$ cat src/rtl/mmul_pkg.sv
// Shared types and helpers for the systolic tile sequencer.
package mmul_pkg;

    typedef enum logic [2:0] {
        IDLE  = 3'd0,
        CLEAR = 3'd1,
        FEED  = 3'd2,
        FLUSH = 3'd3,
        DRAIN = 3'd4,
        DONE  = 3'd5
    } mmul_state_t;

    // Cycles needed for the last injected beat to reach the far corner PE.
    function automatic int FLUSH_LEN(input int n);
        return 2 * n - 2;
    endfunction

endpackage

$ cat src/rtl/mmul_step_counter.sv
// Up-counter with synchronous clear and enable; last flags count == limit-1.
module mmul_step_counter #(
    parameter int W = 4
) (
    input  logic         clk,
    input  logic         reset,
    input  logic         clear,
    input  logic         en,
    input  logic [W:0]   limit,
    output logic [W-1:0] count,
    output logic         last
);

    always_ff @(posedge clk or negedge reset) begin
        if (!reset) begin
            count <= '0;
        end else if (clear) begin
            count <= '0;
        end else if (en) begin
            count <= count + W'(1);
        end
    end

    // limit is one bit wider so a limit of 2^W still fits.
    assign last = ({1'b0, count} == (limit - (W+1)'(1)));

endmodule

$ cat src/rtl/mmul_tile_sequencer.sv
// Control FSM for one output-stationary NxN systolic tile.
//
// state | meaning
// IDLE  | waiting for start, all outputs low
// CLEAR | one cycle zeroing PE accumulators
// FEED  | admitting k_reg column beats from the source
// FLUSH | 2N-2 bubble steps to drain the skew pipeline
// DRAIN | presenting N accumulator rows to the sink
// DONE  | one-cycle completion pulse
module mmul_tile_sequencer
    import mmul_pkg::*;
#(
    parameter int N   = 4,
    parameter int K_W = 16
) (
    input  logic                 clk,
    input  logic                 reset,
    input  logic                 start,
    input  logic [K_W-1:0]       k_len,
    output logic                 busy,
    output logic                 done,
    input  logic                 in_valid,
    output logic                 in_ready,
    output logic                 acc_clear,
    output logic                 feed_en,
    output logic                 feed_bubble,
    output logic                 out_valid,
    input  logic                 out_ready,
    output logic [$clog2(N)-1:0] out_row_sel
);

    localparam int ROW_W = $clog2(N);
    localparam int FL_W  = $clog2(2 * N - 1);
    localparam logic [FL_W:0]  FLUSH_LIMIT = (FL_W+1)'(FLUSH_LEN(N));
    localparam logic [ROW_W:0] ROW_LIMIT   = (ROW_W+1)'(N);

    mmul_state_t state, next_state;
    logic [K_W-1:0]   k_reg;
    logic [K_W-1:0]   beat_cnt;
    logic [FL_W-1:0]  flush_cnt;
    logic [ROW_W-1:0] row_cnt;
    logic beat_en, beat_clr, beat_last;
    logic flush_en, flush_clr, flush_last;
    logic row_en, row_clr, row_last;
    logic unused_cnt;

    assign beat_en   = (state == FEED) && in_valid;
    assign beat_clr  = beat_en && beat_last;
    assign flush_en  = (state == FLUSH);
    assign flush_clr = flush_en && flush_last;
    assign row_en    = (state == DRAIN) && out_ready;
    assign row_clr   = row_en && row_last;

    assign unused_cnt = ^{beat_cnt, flush_cnt};

    mmul_step_counter #(.W(K_W)) u_beat_cnt (
        .clk   (clk),
        .reset (reset),
        .clear (beat_clr),
        .en    (beat_en),
        .limit ({1'b0, k_reg}),
        .count (beat_cnt),
        .last  (beat_last)
    );

    mmul_step_counter #(.W(FL_W)) u_flush_cnt (
        .clk   (clk),
        .reset (reset),
        .clear (flush_clr),
        .en    (flush_en),
        .limit (FLUSH_LIMIT),
        .count (flush_cnt),
        .last  (flush_last)
    );

    mmul_step_counter #(.W(ROW_W)) u_row_cnt (
        .clk   (clk),
        .reset (reset),
        .clear (row_clr),
        .en    (row_en),
        .limit (ROW_LIMIT),
        .count (row_cnt),
        .last  (row_last)
    );

    always_ff @(posedge clk or negedge reset) begin
        if (!reset) begin
            state <= IDLE;
            k_reg <= '0;
        end else begin
            state <= next_state;
            if (state == IDLE && start) begin
                k_reg <= k_len;
            end
        end
    end

    always_comb begin
        next_state  = state;
        busy        = (state != IDLE);
        done        = 1'b0;
        in_ready    = 1'b0;
        acc_clear   = 1'b0;
        feed_en     = 1'b0;
        feed_bubble = 1'b0;
        out_valid   = 1'b0;
        out_row_sel = '0;
        case (state)
            IDLE: begin
                if (start) next_state = CLEAR;
            end
            CLEAR: begin
                acc_clear  = 1'b1;
                // A zero-depth tile skips straight to draining zeroed rows.
                next_state = (k_reg == '0) ? DRAIN : FEED;
            end
            FEED: begin
                in_ready = 1'b1;
                feed_en  = in_valid;
                if (beat_clr) next_state = FLUSH;
            end
            FLUSH: begin
                feed_en     = 1'b1;
                feed_bubble = 1'b1;
                if (flush_last) next_state = DRAIN;
            end
            DRAIN: begin
                out_valid   = 1'b1;
                out_row_sel = row_cnt;
                if (row_clr) next_state = DONE;
            end
            DONE: begin
                done       = 1'b1;
                next_state = IDLE;
            end
            default: next_state = IDLE;
        endcase
    end

endmodule

$ cat config.mk
export PLATFORM = asap7
export DESIGN_NAME = mmul_tile_sequencer
export DESIGN_NICKNAME = d
export VERILOG_FILES = /design/src/rtl/mmul_pkg.sv /design/src/rtl/mmul_step_counter.sv /design/src/rtl/mmul_tile_sequencer.sv
export SDC_FILE = /design/constraint.sdc
export NUM_CORES = 1
export LEC_CHECK = 0
export ABC_AREA = 1
export BUFFER_PORTS_ARGS = -buffer_cell BUFx2_ASAP7_75t_R
export CAP_MARGIN = 20
export CORE_UTILIZATION = 43
export CORNER = TC
export CTS_BUF_LIST = BUFx8_ASAP7_75t_R
export DETAILED_ROUTE_END_ITERATION = 8
export PLACE_DENSITY = 0.61
export SLEW_MARGIN = 10
export SYNTH_ARGS = -nofsm -noshare
export SYNTH_HDL_FRONTEND = slang
export SYNTH_SLANG_ARGS = --single-unit
export TNS_END_PERCENT = 1
$ cat constraint.sdc
# times in ps, capacitances in fF
create_clock -name clk -period 730 [get_ports clk]
set_input_delay 146 -clock clk [delete_from_list [all_inputs] [get_ports clk]]
set_output_delay 146 -clock clk [all_outputs]
set_load 2 [all_outputs]
Word level (Yosys, flattened, before mapping). Cells that the tools add are included. W data, S select, Z words.

Flip-flop bits (word level): 40. Input bits: 21. Output and inout port bits: 9. Logic and storage cells: 53.

$add $sub $neg: 4. Equality and inequality tests: 12. Mux-type cells: 19. Reduce and logical (&&, ||, !) cells: 13.

Operators by type and width (number): $mux W16 (2); $mux W3 (7); $eq A16 B17 Y1 (1); $sub A16 B1 Y17 const B (1); $add A16 B1 Y16 const B (1); $logic_not A16 Y1 (1); $pmux W3 S5 (1); $eq A3 B3 Y1 const B (3); $eq A3 B2 Y1 const B (2); $logic_and A1 B1 Y1 (6); $mux W2 (3); $ne A2 B2 Y1 const B (3); $reduce_bool A2 Y1 (3); $mux W1 (5); $reduce_and A4 Y1 (1); $add A3 B1 Y3 const B (1); $eq A3 B1 Y1 const B (1); $logic_not A3 Y1 (1); $reduce_bool A3 Y1 (1); $add A2 B1 Y2 const B (1); $eq A2 B2 Y1 const B (1); $ne A2 B1 Y1 const B (1); $pmux W1 S2 (1).

Longest topological paths before layout. Gate-level depths: netlist (run 1).

Word-level depth: 5. Depth in mapped cells: 12. Mapped depth without buffers: 12.

Hierarchy. A second synthesis (run 1) with hierarchy kept.

Cell total of the unflattened synthesis: 400. Area, all modules: 49.120 um^2.

Modules (own cells, without submodules): mmul_step_counter (u_beat_cnt) (instances 1, cells an instance 207, area an instance 24.976 um^2, sequential area each 6.065 um^2); mmul_tile_sequencer (instances 1, cells an instance 134, area an instance 16.869 um^2, sequential area each 7.203 um^2); mmul_step_counter (u_flush_cnt) (instances 1, cells an instance 35, area an instance 4.534 um^2, sequential area each 1.137 um^2); mmul_step_counter (u_row_cnt) (instances 1, cells an instance 24, area an instance 2.741 um^2, sequential area each 0.758 um^2).

Worst setup path after synthesis (run 1). Ideal clock, no wire load.

Kind: reg-to-reg. From: register k_reg[0]. To: register u_beat_cnt.count[14]. Library setup time: 26.9 ps. Data arrival time: 330.0 ps. Data required time: 703.1 ps. Slack: 373.1 ps. Cell stages (with the launch flop): 13. Buffers on the path: 1. Clock period less this slack: 356.9 ps. Cells stage by stage: DFFASRHQNx1 > NAND2x2 > NOR2x2 > NAND2x2 > NOR2x2 > NAND2x2 > NAND3x1 > NAND2x1 > NOR2x1 > NAND2x2 > OAI21x1 > BUFx6f > OAI22x1.

Cells in the longest elaborated chain, start to end: 4. Elaborated cells between the ends (all ways): 5. Those cells by class: 1 x add/sub; 1 x eq/ne; 1 x mux; 2 x reduce/logical.

RTL lines: start, declared (line mmul_tile_sequencer.sv:38) `logic [K_W-1:0] k_reg;`; start signal, assigned (line mmul_tile_sequencer.sv:93) `k_reg <= k_len;`; $sub A16 B1 Y17 (*) (line mmul_step_counter.sv:25) `assign last = ({1'b0, count} == (limit - (W+1)'(1)));`; $eq A16 B17 Y1 (*) (line mmul_step_counter.sv:25); $logic_and A1 B1 Y1 (*) (line mmul_tile_sequencer.sv:48) `assign beat_clr = beat_en && beat_last;`; $mux W16 or $reduce_bool A2 Y1 (tied branches); end signal, assigned (line mmul_step_counter.sv:20) `count <= count + W'(1);`; end, declared (line mmul_step_counter.sv:10) `output logic [W-1:0] count,`.

Every way passes the cells marked *; elsewhere a longest branch is shown, timed or not. A chain may end at the register's enable or synchronous reset.

Worst setup path after layout (run 1).
From: register k_reg[0]. To: register u_beat_cnt.count[13].

Same word-level chain as after synthesis.

==> flow_summary.yaml, run 1 <==
power_and_ir_drop:
  p_sw_uw: 185.4
  intPower_uw: 253.5
  p_leak_uw: 0.03224
  pwr-share-seq_pct: 33.7
  irDropWorstVdd_v: 0.002066
  combPwrFrac_pct: 54.9
  pwr-share-clk_pct: 11.4
  power.density_nw_per_um2: 8875
  swShare_pct: 42.24
setup_path:
  crit_start: "k_reg[0]"
  crit_arrival_ps: 426
  r2r-start: "k_reg[0]"
  startpoint_type: "flop"
  cp_slowest_cell: "DFFASRHQNx1"
  worstPathRequired_ps: 756
  max_stage_delay_ps: 86
  crit_path_frequent_cell: "NAND2x2"
  crit_fanout: 11
  end_kind: "flop"
  critPathKind: "reg -> reg"
  path_cells: "NAND2x2, NOR2x2, NAND2x2, NOR2x2, NAND2x2, NAND3x1, NAND2x1, NOR2x1, NAND2x2, OAI21x1, OAI21x1"
cts:
  cts.sinks: 40
  cts_buffer_depth: 2
  path_clk_slew_ps: 17
  htree_levels: 2
  ctsResizeCount: 0
  cts_tree: "built"
  cts_buffers: 5
  ctsHoldBuffers: 0
  cts_setup_buffers: 0
  root_buffer: "BUFx8"
  clk_latency_ps: 48
grt:
  grtUsagem3_pct: 11.99
  use_m2_pct: 15.09
  gr-max-usage-layer: "M2"
  gr-usage-m4_pct: 1.873
  grt_usage_pct: 6.263
  grt_pass1_wl_mm: 1.187
  grt_pass1_vias: 2613
  grt_overflow: 0
  grt_max_degree: 41
sta:
  max_freq_mhz: 2501
  relSlewSlack_pct: 32.75
  finalCritPeriodShare_pct: 54.76
  hold_violations: 0
  setup_tns_ps: 0
  setup_ws_ps: 330.2
  rsz0062_at_grt: "no"
  slew_violations: 0
  setup_viol: 0
  skew_ps: 3.167
  worst_slew_pin_slew_ps: 215.2
  period_needed_ps: 399.8
drt:
  vias: 2681
  drt_first_pass_iters: 3
  route.detailed.drc: 0
  via_per_inst: 5.984
  drt-wirelength-per-cell_um: 1.567
  antenna_left: 0
  drtIter0Drc: 74
  finalWirelength_um: 702
synth:
  synthFlopType: "DFFASRHQNx1"
  synth_comb_area_leader: "simple AND/OR/NAND/NOR gates"
  synth.cell_area_um2: 43.20
  yosysUniqueCellTypes: 28
  yosys_warnings: 1
  async_flop_share_pct: 100.0
  synth-seq-cells: 40
  netlist_top_cells_area: "DFFASRHQNx1, XOR2x2, NAND2x1"
  synthAdderAreaFrac_pct: 0
  yosysTopAreaCellShare_pct: 35.10
  ys_seq_area_share_pct: 35.10
  synth_top_cell_by_area: "DFFASRHQNx1"
  synth_compound_area_share_pct: 16.91
  yosys.area_share.simple_pct: 29.46
  synth_common_cells: "DFFASRHQNx1, NAND2x1, INVx1"
  syn_inst: 310
  synth_area_per_cell_um2: 0.1394
  yosys.area_share.xor_xnor_pct: 13.03
  yosysMostFrequentCell: "DFFASRHQNx1"
place:
  dp_hpwl_um: 577.1
  placed_area_um2: 48.32
  port_buffers: 29
  place_ws_ps: 287.6
  finalWeightedCongestion: 0.5361
layout:
  multiInputGateArea_um2: 25.66
  n_antenna_cell: 0
  drive_gt1_share_pct: 28.46
  syn2layout_area_growth_pct: 14.48
  fillers: 546
  final_net_count: 396
  finish.instance_area_um2: 49.46
  utilization_pct: 50.93
  seqCellArea_um2: 15.16
floorplanning:
  die_area_um2: 144.6
  coreArea_um2: 97.10
  dieHeight_um: 12.02
  die_w_um: 12.02
  start_util_pct: 44.49
  rows: 36
  ioPinCount: 30
min_path:
  hp-class: "reg -> reg"
  worstHoldStart: "u_beat_cnt.count[5]"
flow_run:
  drv_cap: 0
status:
  status: "finished, final reports clean"
==> worst max-delay path, delay by kind of cell (launching register included) <==
| kind | cells | cell delay, ps |
|---|---|---|
| AOI/OAI and AO/OA | 2 | 74 |
| and+or+nand+nor | 9 | 211 |
| DFF | 1 | 86 |
==> stage by stage <==
| stage | total power [µW] | std cells | hold slack (ps) |
|---|---|---|---|
| 2_1_floorplan | 366.9 | 349 | 61.21 |
| 3_3_place_gp | 389.9 | 440 | 63.26 |
| 3_5_place_dp | 392.2 | 440 | 64.43 |
| 4_1_cts | 441.8 | 448 | 64.23 |
| 5_1_grt | 458.6 | 448 | 67.28 |
| 6_report | 438.9 | 448 | 64.35 |
==> layout make-up <==
cell class	count	area share, %
Clock buffer	6	2.123
Clock inverter	2	0.1769
Inverter	35	3.096
Multi-Input combinational cell	224	51.89
Sequential cell	40	30.66
Tap cell	72	4.245
Tie cell	40	3.538
Timing Repair Buffer	29	4.275
==> placed cells by master, fill, tap and decap left out, types with 2 or more instances in the layout <==
cell	n
DFFASRHQNx1	40
TIEHIx1	40
NAND2x1	39
INVx1	37
BUFx2	29
XOR2x2	28
AND3x1	22
NOR2x1	22
OAI21x1	16
OA21x2	14
AO21x1	13
AND2x2	9
AOI21x1	9
OAI22x1	9
NAND2x2	8
NOR3x1	8
NAND3x1	8
XNOR2x2	6
BUFx8	6
OR2x2	3
NOR2x2	2
OR3x1	2
==> final timing paths <==
check                      slack (ps)              endpoint  cells past startpoint
min in group asynchronous         126    u_row_cnt.count[0]                      1
max in group asynchronous         561   u_beat_cnt.count[3]                      1
setup / recovery                  330  u_beat_cnt.count[13]                     11
hold / removal                     64   u_beat_cnt.count[5]                      1
hold reg to reg                    64   u_beat_cnt.count[5]                      1
setup reg to reg                  330  u_beat_cnt.count[13]                     11
==> routing by layer <==
layer	vias to the layer above	wire, µm
M6	0	0
M4	20	35
M2	1480	309
M1	1092	-
M5	0	18
M3	89	339
M7	-	0
==> cells by family after synthesis <==
family | Yosys count
and+or+nand+nor | 125
AOI/OAI and AO/OA | 64
buffers and inverters | 45
DFF | 40
xor gates and xnor gates | 35
other | 1
==> power by group through the flow <==
stage / registers, µW / logic [µW] / clock network, µW
6_report: 148 / 241 / 50.2
5_1_grt: 151 / 255 / 52.6
4_1_cts: 148 / 243 / 50.6
3_5_place_dp: 150 / 242 / 0
3_3_place_gp: 150 / 240 / 0
2_1_floorplan: 141 / 225 / 0
(Power assumes the default switching activity.)
==> inputs of run 2 (changes only) <==
clock period = 369 ps   (was 730 ps; I/O delays follow)
==> flow_summary.yaml, run 2 (synthesis gave the netlist of run 1 again) <==
cts:
  cts_tree: "built"
  cts.sinks: 40
  clk_latency_ps: 48
  htree_levels: 2
  cts_buffers: 5
  ctsHoldBuffers: 0
  root_buffer: "BUFx8"
  cts_buffer_depth: 2
  path_clk_slew_ps: 16
layout:
  multiInputGateArea_um2: 25.79
  drive_gt1_share_pct: 31.46
  fillers: 549
  utilization_pct: 52.48
  final_cell_mix: "DFFASRHQNx1, TIEHIx1, NAND2x1"
  final_net_count: 411
  n_antenna_cell: 0
  seqCellArea_um2: 15.16
  syn2layout_area_growth_pct: 17.95
drt:
  wl_m4_um: 37
  wl_m2_um: 309
  drt_first_pass_iters: 2
  antenna_left: 0
  route.m3.wl_um: 339
  via_per_inst: 5.840
  route.detailed.drc: 0
  drtIter0Drc: 46
  drt-wirelength-per-cell_um: 1.521
  finalWirelength_um: 704
  vias: 2704
sta:
  period_needed_ps: 353.0
  finalCritPeriodShare_pct: 95.67
  skew_ps: 2.846
  max_freq_mhz: 2833
  timing.hold.ws_ps: 47.64
  setup_viol: 0
  rsz0062_at_grt: "no"
  setup_tns_ps: 0
  relSlewSlack_pct: 43.21
  hold_violations: 0
  slew_violations: 0
  worst_slew_pin_slew_ps: 181.7
min_path:
  hp-class: "in -> reg"
  worstHoldPathCells: 2
  worstHoldStart: "k_len[10]"
  min_to: "k_reg[10]"
setup_path:
  crit_path_frequent_cell: "NAND2x2"
  crit_arrival_ps: 381
  path_cells: "NAND2x1, NOR2x2, NAND2x2, NOR2x2, NAND2x2, NAND3x1, NAND2x1, NOR2x1, NAND2x2, OAI21x1, BUFx6f, OAI22x1"
  r2r-start: "k_reg[2]"
  r2r_slack_ps: 16
  critPathKind: "reg -> reg"
  reg2reg_depth: 12
  crit_fanout: 11
  r2r_end: "u_beat_cnt.count[5]"
  startpoint_type: "flop"
  cp_slowest_cell: "DFFASRHQNx1"
  worstPathRequired_ps: 397
  end_kind: "flop"
  max_stage_delay_ps: 66
power_and_ir_drop:
  power.density_nw_per_um2: 17620
  irDropWorstVdd_v: 0.004081
  p_leak_uw: 0.03444
status:
  status: "finished, final reports clean"
grt:
  grt_usage_pct: 6.103
  grt_overflow: 0
  grt_max_degree: 41
  grt_pass1_wl_mm: 1.165
  grt_pass1_vias: 2577
floorplanning:
  start_util_pct: 44.49
  ioPinCount: 30
  coreArea_um2: 97.10
  die_area_um2: 144.6
  rows: 36
  die_w_um: 12.02
  dieHeight_um: 12.02
place:
  port_buffers: 29
  finalWeightedCongestion: 0.5528
  dp_hpwl_um: 580.5
flow_run:
  drv_cap: 0
-- run 2: timing repair --
action | CTS | global route
endpoints found under the hold margin | 0 | 0
setup buffers | 1 | 0
resized for setup | 0 | 1
setup endpoints to repair | 1 | 1
pin swaps | 1 | 1
-- run 2: worst max path at each step --
stage                        start                   end  slack (ps)  depth (start not counted)
6_report                  k_reg[2]   u_beat_cnt.count[5]          16                         12
5_1_grt                   k_reg[0]   u_beat_cnt.count[2]         0.7                         12
4_1_cts        u_beat_cnt.count[1]  u_beat_cnt.count[11]          13                         10
3_5_place_dp              k_reg[2]  u_beat_cnt.count[13]        -0.9                         11
3_3_place_gp              k_reg[2]  u_beat_cnt.count[13]           2                         11
2_1_floorplan             k_reg[0]  u_beat_cnt.count[14]          12                         12
-- run 2: layer usage --
layer / GRT usage [%] / share of wire [%] / vias up
M7: 0 / 0 / -
M6: 0 / 0 / 0
M5: 1.543 / 2.3 / 0
M4: 1.792 / 5.3 / 22
M3: 12.16 / 48 / 87
M2: 14.26 / 44 / 1473
M1: - / - / 1122
-- run 2: metrics by stage --
step / worst slack, ps / instances / total power (µW) / area [µm²]
after floorplan: 12.09 / 349 / 725.9 / 44.91
after global placement: 2.025 / 454 / 797.4 / 49.54
after detailed placement: -0.9313 / 454 / 800.8 / 49.54
after CTS: 12.76 / 463 / 901.5 / 50.83
after global routing: 0.6691 / 463 / 935.0 / 50.96
final: 15.99 / 463 / 897.8 / 50.96
-- run 2: cell type report --
| class | count | share of cell area, % |
|---|---|---|
| Multi-Input combinational cell | 224 | 50.62 |
| Sequential cell | 40 | 29.76 |
| Timing Repair Buffer | 44 | 6.838 |
| Tap cell | 72 | 4.120 |
| Tie cell | 40 | 3.433 |
| Inverter | 35 | 3.004 |
| Clock buffer | 6 | 2.060 |
| Clock inverter | 2 | 0.1717 |
-- run 2: power by group --
part / switching (µW) / internal [µW]
clock network: 43.0 / 56.2
registers: 67.4 / 208
logic: 263 / 261
total: 373 / 525
-- run 2: critical path: cells and delay by family (launching register included) --
family          cells  cell delay (ps)
simple gates        9              203
flops               1               66
compound gates      2               28
buf+inv             1               28
